## src/rtl/fpga_receiver.sv

```systemverilog
`default_nettype none
// ============================================================================
// Module   : fpga_receiver
// Purpose  : Serial byte receiver with request/acknowledge/finish handshake.
//            Optional WAIT_FIN timeout is enabled by defining FPGA_RX_TIMEOUT_EN.
// Revision : 1.0 - initial release
// ============================================================================
module fpga_receiver #(
   parameter int unsigned TIMEOUT_CYCLES = 32
) (
   input  logic       clk,
   input  logic       reset,
   input  logic       sendToOther,
   input  logic       dataIn,
   input  logic       finish,
   output logic       acknowledge,
   output logic       sent,
   output logic [7:0] dataOut,
   output logic       dataValid,
   output logic       rxError
);

   typedef enum logic [1:0] {
      S_IDLE     = 2'd0,
      S_RECV     = 2'd1,
      S_WAIT_FIN = 2'd2,
      S_SENT     = 2'd3
   } state_t;

   state_t      state_q;
   logic [3:0]  cnt_q;
   logic [7:0]  shift_q;
   logic [7:0]  data_q;
   logic        ack_q;
   logic        sent_q;
   logic        valid_q;

   if (TIMEOUT_CYCLES == 0) begin : g_bad_timeout
      $error("fpga_receiver: TIMEOUT_CYCLES must be nonzero");
   end

`ifdef FPGA_RX_TIMEOUT_EN
   localparam int unsigned TO_W = $clog2(TIMEOUT_CYCLES + 1);
   logic [TO_W-1:0] to_q;
   logic            err_q;
   logic            to_hit;

   // True on the WAIT_FIN cycle whose increment would reach the limit.
   assign to_hit  = ((to_q + TO_W'(1)) == TO_W'(TIMEOUT_CYCLES));
   assign rxError = err_q;
`else
   assign rxError = 1'b0;
`endif

   always_ff @(posedge clk) begin
      if (reset) begin
         state_q <= S_IDLE;
         cnt_q   <= 4'd0;
         shift_q <= 8'h00;
         data_q  <= 8'h00;
         ack_q   <= 1'b0;
         sent_q  <= 1'b0;
         valid_q <= 1'b0;
`ifdef FPGA_RX_TIMEOUT_EN
         to_q    <= '0;
         err_q   <= 1'b0;
`endif
      end else begin
         valid_q <= 1'b0;
`ifdef FPGA_RX_TIMEOUT_EN
         err_q   <= 1'b0;
`endif
         case (state_q)
            S_IDLE: begin
               if (sendToOther) begin
                  state_q <= S_RECV;
                  cnt_q   <= 4'd0;
                  ack_q   <= 1'b1;
               end
            end
            S_RECV: begin
               if (!sendToOther) begin
                  state_q <= S_IDLE;
                  ack_q   <= 1'b0;
               end else begin
                  shift_q <= {shift_q[6:0], dataIn};
                  cnt_q   <= cnt_q + 4'd1;
                  if (cnt_q == 4'd7) begin
                     state_q <= S_WAIT_FIN;
`ifdef FPGA_RX_TIMEOUT_EN
                     to_q    <= '0;
`endif
                  end
               end
            end
            S_WAIT_FIN: begin
               // A withdrawn request aborts even if finish arrives alongside it.
               if (!sendToOther) begin
                  state_q <= S_IDLE;
                  ack_q   <= 1'b0;
               end else if (finish) begin
                  state_q <= S_SENT;
                  data_q  <= shift_q;
                  valid_q <= 1'b1;
                  ack_q   <= 1'b0;
                  sent_q  <= 1'b1;
               end
`ifdef FPGA_RX_TIMEOUT_EN
               else if (to_hit) begin
                  state_q <= S_IDLE;
                  ack_q   <= 1'b0;
                  err_q   <= 1'b1;
               end else begin
                  to_q    <= to_q + TO_W'(1);
               end
`endif
            end
            S_SENT: begin
               if (!sendToOther && !finish) begin
                  state_q <= S_IDLE;
                  sent_q  <= 1'b0;
               end
            end
            default: state_q <= S_IDLE;
         endcase
      end
   end

   assign acknowledge = ack_q;
   assign sent        = sent_q;
   assign dataOut     = data_q;
   assign dataValid   = valid_q;

endmodule
`default_nettype wire
```

## config.mk

```make
export PLATFORM = asap7
export DESIGN_NAME = fpga_receiver
export DESIGN_NICKNAME = d
export VERILOG_FILES = /design/src/rtl/fpga_receiver.sv
export SDC_FILE = /design/constraint.sdc
export NUM_CORES = 1
export LEC_CHECK = 0
export BUFFER_PORTS_ARGS = -buffer_cell BUFx2_ASAP7_75t_R
export CELL_PAD_IN_SITES_DETAIL_PLACEMENT = 1
export CELL_PAD_IN_SITES_GLOBAL_PLACEMENT = 2
export CORE_UTILIZATION = 29
export CORNER = WC
export DETAILED_ROUTE_END_ITERATION = 8
export PLACE_DENSITY_LB_ADDON = 0.1
export SLEW_MARGIN = 20
export SYNTH_ARGS = -nofsm -noshare
export SYNTH_HDL_FRONTEND = slang
export SYNTH_SLANG_ARGS = --single-unit
```

## constraint.sdc

```tcl
# times in ps, capacitances in fF
create_clock -name clk -period 670 [get_ports clk]
set_clock_uncertainty 5 [all_clocks]
set_input_delay 134 -clock clk [delete_from_list [all_inputs] [get_ports clk]]
set_output_delay 134 -clock clk [all_outputs]
set_load 2 [all_outputs]
```

-- Word-level counts from Yosys, hierarchy flattened
Cells that the tools add are included.
- flip-flop bits (word level): 25
- input bits: 5
- logic and storage cells: 56
- $add $sub $neg: 1
- equal/unequal tests: 12
- multiplexer cells: 20
- bitwise operators: 2
- reduce and logical (&&, ||, !) cells: 14
- operators by type and width (kind ; count):
    $mux W2 ; 6
    $ne A2 B2 Y1 const B ; 6
    $reduce_and A4 Y1 ; 3
    $mux W1 ; 8
    $mux W4 ; 2
    $pmux W2 S4 ; 1
    $pmux W4 S2 ; 1
    $ne A3 B3 Y1 const B ; 2
    $reduce_and A3 Y1 ; 2
    $add A4 B1 Y4 const B ; 1
    $eq A2 B2 Y1 const B ; 2
    $eq A4 B3 Y1 const B ; 1
    $reduce_bool A2 Y1 ; 2
    $pmux W1 S3 ; 1
    $reduce_bool A3 Y1 ; 1
    $reduce_or A3 Y1 ; 1
    $eq A2 B1 Y1 const B ; 1
    $logic_not A1 Y1 ; 2
    $logic_not A2 Y1 ; 1
    $not A1 Y1 ; 2
    $pmux W1 S2 ; 1
    $reduce_and A2 Y1 ; 1
    $logic_and A1 B1 Y1 ; 1

-- Longest topological paths before layout
Gate-level depths: netlist (run 1).
- depth in word-level cells: 4
- mapped depth: 7

-- Worst setup path before layout (run 1)
Ideal clock, no wire load.
- path type: in2reg
- from: input port sendToOther
- to: register data_q[7], in the netlist dataOut[7]
- setup time: 7.9 ps
- arrival: 362.7 ps
- data required time: 657.1 ps
- slack: 294.4 ps
- stages on the path: 7
- path buffers: 4
- cells stage by stage: BUFx6f AND4x1 BUFx6f BUFx12f NAND2x1 OA211x2 BUFx6f
- word-level cells in the longest chain between the ends: 1
- RTL lines (item ; line ; text):
    start: declaration ; 13 ; input logic sendToOther,
    $reduce_and A3 Y1 (no source line) ; -- ;
    end signal: assignment ; 103 ; data_q <= shift_q;
    end: declaration ; 33 ; logic [7:0] data_q;
No other way between the ends.
A chain may end at the register's enable or synchronous reset.

-- Final worst setup path (run 1)
- from: register state_q[1]
- to: register data_q[1], in the netlist dataOut[1]
- word-level cells in the longest chain between the ends: 2
- RTL lines (item ; line ; text):
    start: declaration ; 30 ; state_t state_q;
    start signal: assignment ; 57 ; state_q <= S_IDLE;
    start signal: assignment ; 76 ; state_q <= S_RECV;
    start signal: assignment ; 83 ; state_q <= S_IDLE;
    $eq A2 B2 Y1 ; 73 ; case (state_q)
    $reduce_and A3 Y1 (no source line) ; -- ;
No other way between the ends.

==> results of run 1 <==
cells by family after synthesis:
| kind of cell | count (synthesis) |
|---|---|
| AO/OA/AOI/OAI | 33 |
| buffers and inverters | 48 |
| flip-flops | 25 |
| other | 1 |
| AND/OR/NAND/NOR | 36 |
sequential cells by signal (all words and copies together), names as in the netlist:
name,cells
dataOut,8
shift_q,8
cnt_q,4
state_q,2
acknowledge,1
dataValid,1
sent,1
worst paths after layout:
kind              slack [ps]  cells after the start                     from                      end
hold reg to reg           78                      1    cnt_q[2]$_SDFFE_PP0P_    cnt_q[2]$_SDFFE_PP0P_
hold / removal            73                      2                    reset        sent$_SDFFE_PP0P_
setup / recovery         270                      3  state_q[1]$_SDFFE_PP0P_  dataOut[1]$_SDFFE_PP0P_
setup reg to reg         270                      3  state_q[1]$_SDFFE_PP0P_  dataOut[1]$_SDFFE_PP0P_
power breakdown:
group / switching (uW) / leakage [uW] / internal (uW)
clock network: 10.3 / 0.00377 / 4.76
logic: 2.46 / 0.151 / 2.05
registers: 0.923 / 0.0647 / 35.6
total: 13.6 / 0.219 / 42.4
critical path, cell delays in order, from the launching register on:
cell and delay, ps:
DFFHQNx1 135, INVx4 29, AND4x1 131, OA211x2 74
area by class of cell:
| cell class | instances | area, um2 | area share |
|---|---|---|---|
| Timing Repair Buffer | 15 | 1.094 | 0.05943 |
| Tie cell | 1 | 0.04374 | 0.002377 |
| Multi-Input combinational cell | 69 | 7.042 | 0.3827 |
| Inverter | 22 | 1.006 | 0.05468 |
| Sequential cell | 25 | 7.290 | 0.3962 |
| Clock buffer | 4 | 0.2916 | 0.01585 |
| Tap cell | 56 | 1.633 | 0.08875 |
cell usage in the layout, fill, tap and decap left out, drive strengths merged, types with 2 or more instances in the layout:
master	Yosys	layout
OA21	4	4
OR3	5	5
NAND2	19	19
AND2	4	4
DFFHQN	25	25
OR4	2	2
AOI21	4	4
OA211	18	18
NOR2	3	3
INV	22	22
AO21	4	4
BUF	26	19
layer usage:
metal | vias to the layer above | share of wire | track usage | wire [um]
M1 | 433 | - | - | -
M6 | 0 | 0 | 0 | 0
M5 | 0 | 0.043 | 0.01605 | 11
M3 | 29 | 0.42 | 0.05830 | 108
M7 | - | 0 | 0 | 0
M2 | 551 | 0.49 | 0.08879 | 126
M4 | 11 | 0.035 | 0.009571 | 9
metrics by stage:
step | std cells | util | cell area, um2 | hold slack (ps) | total power, uW
2_1_floorplan | 143 | - | 17.76 | 76.24 | 43.06
3_3_place_gp | 188 | 0.3080 | 18.11 | 79.14 | 42.81
3_5_place_dp | 188 | 0.3080 | 18.11 | 80.41 | 42.81
4_1_cts | 192 | 0.3130 | 18.40 | 71.43 | 56.99
5_1_grt | 192 | 0.3130 | 18.40 | 69.06 | 58.29
6_report | 192 | 0.3130 | 18.40 | 72.82 | 56.27
==> results_dict.tcl, run 1 <==
set metrics [dict create \
    yosysSeqAreaShare 0.4105 \
    drive_gt1_frac 0.3529 \
    hold_buffers 0 \
    synth_top_area_share 0.4105 \
    post-cts-setup-buffers 0 \
    cts_max_level 1 \
    post_cts_resized 0 \
    setup-violations-final 0 \
    grt_pass1_wl_um 449 \
    clkLatencyLatePin_ps 73 \
    hpwlAfterDp_um 185.3 \
    fin_crit_sh 0.5976 \
    dieArea_um2 96.53 \
    avgRoutedWirePerCell_um 1.333 \
    clkTransAtPathRegs_ps 66 \
    drt_iter0_drc 19 \
    fin_nets 142 \
    ant_nets 0 \
    io_buffers 15 \
    crit_path_end_kind "flip-flop" \
    yosysMostFrequentCell "DFFHQNx1" \
    cts_tree "done" \
    yosys.area.top_type "DFFHQNx1" \
    synthFlopType "DFFHQNx1" \
    synth_cell_type_count 23 \
    grt_max_degree 21 \
    p_per_area_nw_per_um2 3058 \
    cts_buffer_depth 2 \
    synth_comb_area_leader "compound AO/OA/AOI/OAI gates" \
    synth-seq-cells 25 \
    yosys-top-cells-area "DFFHQNx1 41%, OA211x2 12%, NAND2x1 8.9%" \
    drv_slew 0 \
    layout_setup_ws_ps 269.6 \
    yosys_warnings 1 \
    synth-xor-area-share 0 \
    synth-simple-area-share 0.1847 \
    ir_drop_mv 0.6737 \
    cts_sinks 25 \
    preCtsSetupSlack_ps 236.9 \
    drc 0 \
    floorplan.rows 28 \
    grt_pass1_vias 1029 \
    arrival_ps 448 \
    pin_count 17 \
    initial_utilization 0.3021 \
    period_needed_ps 400.4 \
    core_area_um2 58.79 \
    crit_type "flip-flop to flip-flop" \
    status "finished, final reports clean" \
    tightest_slew_ps 208.1 \
    grt_setup_unrepaired "no" \
    yosys.area_share.adder 0 \
    dr.pass1.iters 2 \
    tns_ps 0 \
    synth.top_cells.by_count "25 x DFFHQNx1, 21 x BUFx2, 21 x INVx1" \
    die_h_um 9.825 \
    crit_fanout 17 \
    via_per_inst 5.333 \
    relSlewSlack 0.3496 \
    clockRootBuffer "BUFx2" \
    synthesis.area_um2 17.76 \
    max_cap_viol_count 0 \
    syn_avg_cell_area_um2 0.1242 \
    overflow 0 \
    diodes 0 \
    hold_violations 0 \
    synth_compound_area_frac 0.2118 \
    dr_total_vias 1024 \
    async_flop_share 0 \
    areaGrowthSynthToFinish_pct 3.615 \
    p_leak_uw 0.2193 \
    die_w_um 9.825 \
    cp-start-kind "flip-flop" \
    syn_nets 148 \
    cp.required_ps 718 \
    finalWeightedCongestion 0.4772 \
    route.final.wire_length_um 256 \
    hold_path_class "input port to flip-flop" \
    numCtsBuffers 3 \
    nFillCells 348 \
    fmax_ghz 2.497 \
    synth_cells 143 \
    grt_usage 0.03502 \
]
No activity file was read; power rests on OpenSTA's default activity.
==> inputs of run 2 (changes only) <==
==> constraint.sdc (replaced) <==
# times in ps, capacitances in fF
create_clock -name clk -period 370 [get_ports clk]
set_clock_uncertainty 5 [all_clocks]
set_input_delay 74 -clock clk [delete_from_list [all_inputs] [get_ports clk]]
set_output_delay 74 -clock clk [all_outputs]
set_load 2 [all_outputs]
==> run 2 against run 1 <==
Against the previous run:
- fmax grew 17%
- die area unchanged
- highest routed layer unchanged
- sequential share of layout area down 1.3 points
- sequential cell count did not move
- register-to-register slack worse by 240 ps
- clock-buffer cell count unchanged
- critical endpoint is now cnt_q[2]$_SDFFE_PP0P_
- sequential power grew 80%
- critical path type unchanged
- design area grew 3.4%
- largest power group unchanged
- power increased by 120%
- via count hardly changed
==> results_dict.tcl, run 2 (same netlist as run 1, synthesis figures left out) <==
set metrics [dict create \
    drive_gt1_frac 0.3669 \
    grt_pass1_wl_um 434 \
    hold_buffers 0 \
    relSlewSlack 0.4751 \
    drv_slew 0 \
    avgRoutedWirePerCell_um 1.333 \
    finalWeightedCongestion 0.4878 \
    setup-violations-final 0 \
    mostFrequentLayoutCell "DFFHQNx1" \
    dieArea_um2 96.53 \
    layout_setup_ws_ps 27.66 \
    drc 0 \
    hold_violations 0 \
    arrival_ps 398 \
    via_per_inst 5.246 \
    grt_max_degree 21 \
    cts_tree "done" \
    critPathTopFamily "simple AND/OR/NAND/NOR gates" \
    tns_ps 0 \
    ir_drop_mv 2.229 \
    cp.required_ps 425 \
    io_buffers 15 \
    die_w_um 9.825 \
    cts_sinks 25 \
    status "finished, final reports clean" \
    clkTransAtPathRegs_ps 68 \
    preCtsSetupSlack_ps 32.97 \
    clkLatencyLatePin_ps 78 \
    floorplan.rows 28 \
    post_cts_resized 0 \
    overflow 0 \
    crit_fanout 10 \
    numCtsBuffers 3 \
    diodes 0 \
    pin_count 17 \
    crit_type "flip-flop to flip-flop" \
    fin_nets 145 \
    slowest_stage "DFFHQNx1" \
    hold_path_class "input port to flip-flop" \
    p_per_area_nw_per_um2 6482 \
    cts_buffer_depth 2 \
    areaGrowthSynthToFinish_pct 7.146 \
    die_h_um 9.825 \
    post-cts-setup-buffers 0 \
    path_cells "NAND2x2 > OR2x2 > OR3x1 > AOI211x1" \
    cts_max_level 1 \
    grt_usage 0.03473 \
    grt_pass1_vias 983 \
    dp.cells 191 \
    dr_total_vias 1023 \
    clockRootBuffer "BUFx2" \
    fin_crit_sh 0.9252 \
    max_cap_viol_count 0 \
    cp_num_buf_inv 0 \
    period_needed_ps 342.3 \
    crit_path_end_kind "flip-flop" \
    final_cell_mix "25 x DFFHQNx1, 21 x INVx1, 20 x BUFx2" \
    drt_iter0_drc 13 \
    fin_cells 195 \
    p_leak_uw 0.2358 \
    ant_nets 0 \
    route.final.wire_length_um 260 \
    critPathMaxStageDelay_ps 137 \
    hpwlAfterDp_um 189.5 \
    grt_setup_unrepaired "no" \
    utilization 0.3237 \
    core_area_um2 58.79 \
    fmax_ghz 2.921 \
    dr.pass1.iters 2 \
    initial_utilization 0.3021 \
    cp-start-kind "flip-flop" \
    tightest_slew_ps 168.0 \
]
[run 2: area by class of cell]
type | count | area (um2)
timing repair buffer | 18 | 1.356
tie | 1 | 0.04374
multi-input combinational | 69 | 7.042
inverter | 22 | 1.006
fill | 344 | 39.76
clock buffer | 4 | 0.6561
sequential | 25 | 7.290
tap | 56 | 1.633
[run 2: per-stage QoR]
step / power [uW] / cell area, um2 / hold WS (ps)
after floorplan: 77.76 / 17.76 / 76.24
after global placement: 77.70 / 18.37 / 79.39
after detailed placement: 77.61 / 18.37 / 79.90
after CTS: 124.6 / 19.03 / 9.396
after global routing: 126.9 / 19.03 / 8.490
final: 123.3 / 19.03 / 12.26
[run 2: report_power, final]
group	internal (uW)	switching (uW)	leakage (uW)	total, uW
combinational	3.91	4.81	0.158	8.88
sequential	64.5	1.43	0.0647	66.0
clock	27.8	20.6	0.0127	48.4
total	96.3	26.8	0.236	123
[run 2: path summary, 6_finish.rpt]
kind	cells after the start	start	slack (ps)	to
worst max-delay path	4	state_q[1]$_SDFFE_PP0P_	28	cnt_q[2]$_SDFFE_PP0P_
worst min-delay path	2	reset	12	sent$_SDFFE_PP0P_
worst max register to register	4	state_q[1]$_SDFFE_PP0P_	28	cnt_q[2]$_SDFFE_PP0P_
worst min register to register	1	cnt_q[2]$_SDFFE_PP0P_	78	cnt_q[2]$_SDFFE_PP0P_
[run 2: routing by layer]
layer  up-vias  track usage  routed length [um]
M7           -            0                   0
M6           0            0                   0
M5           0      0.01214                  10
M4          11      0.01457                  12
M3          33      0.06310                 114
M2         540      0.08048                 123
M1         439            -                   -
==> inputs of run 3 (changes only) <==
--- a/config.mk
+++ b/config.mk
@@ -11,7 +11,8 @@
 export CORE_UTILIZATION = 29
 export CORNER = WC
 export DETAILED_ROUTE_END_ITERATION = 8
-export PLACE_DENSITY_LB_ADDON = 0.1
+export PLACE_DENSITY = 0.77
+export REMOVE_ABC_BUFFERS = 1
 export SLEW_MARGIN = 20
 export SYNTH_ARGS = -nofsm -noshare
 export SYNTH_HDL_FRONTEND = slang
==> constraint.sdc (replaced) <==
# times in ps, capacitances in fF
create_clock -name clk -period 370 [get_ports clk]
set_clock_uncertainty 5 [all_clocks]
set_input_delay 37 -clock clk [delete_from_list [all_inputs] [get_ports clk]]
set_output_delay 37 -clock clk [all_outputs]
set_load 2 [all_outputs]
==> run 3 against run 2 <==
Against the previous run:
- combinational power grew 6.1%
- sequential power is essentially flat
- clock power shrank 29%
- register-to-register slack is essentially flat
- global-route usage grew 0.067 points
- first-iteration DRC count grew to 2.7 times the previous value
- clock-buffer cell count is the same
- die area is the same
- critical path type unchanged
- largest cell class unchanged
- largest power group unchanged
- highest routed layer unchanged
==> results_dict.tcl, run 3 (same netlist as run 1, synthesis figures left out) <==
set metrics [dict create \
    path_cells "NAND2x2 > NOR2x1 > NAND2x1 > OA211x2" \
    crit_path_end_kind "flip-flop" \
    initial_utilization 0.3021 \
    drive_gt1_frac 0.3846 \
    relSlewSlack 0.4702 \
    avgRoutedWirePerCell_um 1.337 \
    overflow 0 \
    numCtsBuffers 3 \
    fin_cells 199 \
    grt_pass1_wl_um 452 \
    hpwlAfterDp_um 203.3 \
    ant_nets 0 \
    ir_drop_mv 1.496 \
    die_w_um 9.825 \
    max_cap_viol_count 0 \
    final_cell_mix "25 x DFFHQNx1, 24 x BUFx2, 21 x INVx1" \
    critPathMaxStageDelay_ps 133 \
    hold_violations 0 \
    clkLatencyLatePin_ps 74 \
    grt_max_degree 21 \
    hold_path_class "input port to flip-flop" \
    tns_ps 0 \
    setup-violations-final 0 \
    cp_num_buf_inv 0 \
    fin_nets 149 \
    via_per_inst 5.296 \
    io_buffers 15 \
    whs_ps 18.13 \
    slowest_stage "DFFHQNx1" \
    utilization 0.3247 \
    areaGrowthSynthToFinish_pct 7.474 \
    period_needed_ps 342.3 \
    grt_usage 0.03539 \
    die_h_um 9.825 \
    grt_setup_unrepaired "no" \
    p_leak_uw 0.2338 \
    clockRootBuffer "BUFx2" \
    crit_fanout 7 \
    cp-start-kind "flip-flop" \
    floorplan.rows 28 \
    grt_pass1_vias 1027 \
    cts_buffer_depth 2 \
    dr_total_vias 1054 \
    crit_type "flip-flop to flip-flop" \
    dp.cells 190 \
    post_cts_resized 0 \
    status "finished, final reports clean" \
    cts_tree "done" \
    drv_slew 0 \
    route.final.wire_length_um 266 \
    pin_count 17 \
    arrival_ps 392 \
    dr.pass1.iters 2 \
    cp.required_ps 419 \
    drt_iter0_drc 35 \
    critPathTopFamily "simple AND/OR/NAND/NOR gates" \
    cts_sinks 25 \
    dieArea_um2 96.53 \
    fmax_ghz 2.921 \
    fin_crit_sh 0.9251 \
    clkTransAtPathRegs_ps 66 \
    tightest_slew_ps 169.5 \
    nFillCells 333 \
    p_per_area_nw_per_um2 5764 \
    core_area_um2 58.79 \
    finalWeightedCongestion 0.4767 \
    diodes 0 \
    cts_max_level 1 \
    drc 0 \
    mostFrequentLayoutCell "DFFHQNx1" \
]
## run 3: changes by cell type in the layout (fill, tap and decap cells not counted), sizes merged
| cell | previous run | this run |
|---|---|---|
| BUF | 22 | 26 |
## run 3: path summary, 6_finish.rpt
check,cells past startpoint,from,slack [ps],endpoint
setup / recovery,4,state_q[1]$_SDFFE_PP0P_,28,shift_q[1]$_SDFFE_PP0P_
hold / removal,4,reset,18,cnt_q[3]$_SDFFE_PP0P_
setup reg to reg,4,state_q[1]$_SDFFE_PP0P_,28,shift_q[1]$_SDFFE_PP0P_
hold reg to reg,1,cnt_q[2]$_SDFFE_PP0P_,83,cnt_q[2]$_SDFFE_PP0P_
## run 3: repair_timing
action | 4_1_cts | 5_1_grt
setup buffers | 0 | 0
hold buffers | 5 | 0
endpoints found under the hold margin | 6 | 0
## run 3: through the flow
stage | power (uW) | worst slack [ps] | area (um2)
after floorplan | 74.74 | 5.619 | 15.38
after global placement | 77.35 | 40.20 | 18.30
after detailed placement | 77.50 | 34.09 | 18.30
after CTS | 111.1 | 26.56 | 19.09
after global routing | 113.3 | 13.71 | 19.09
final | 110.0 | 27.70 | 19.09
## run 3: routing by layer
metal	global-route usage	up-vias	wire, um
M1	-	447	-
M2	0.07643	566	115
M5	0.01735	0	12
M7	0	-	0
M4	0.01165	9	15
M6	0	0	0
M3	0.06791	32	123
## run 3: tightest hold or removal path, cell delays in order
cell,delay (ps)
BUFx2,19
BUFx2,23
BUFx2,31
NOR2x1,19
## run 3: layout make-up
type | count | area, um2 | area share
clock buffer | 4 | 0.4228 | 0.02215
sequential | 25 | 7.290 | 0.3820
inverter | 22 | 1.006 | 0.05271
tie | 1 | 0.04374 | 0.002292
timing repair buffer | 22 | 1.648 | 0.08633
tap | 56 | 1.633 | 0.08556
multi-input combinational | 69 | 7.042 | 0.3690
## run 3: power breakdown
part           internal, uW  switching (uW)  total [uW]
clock network          15.5            19.0        34.5
registers              64.5            1.52        66.1
logic                  4.33            4.92        9.42
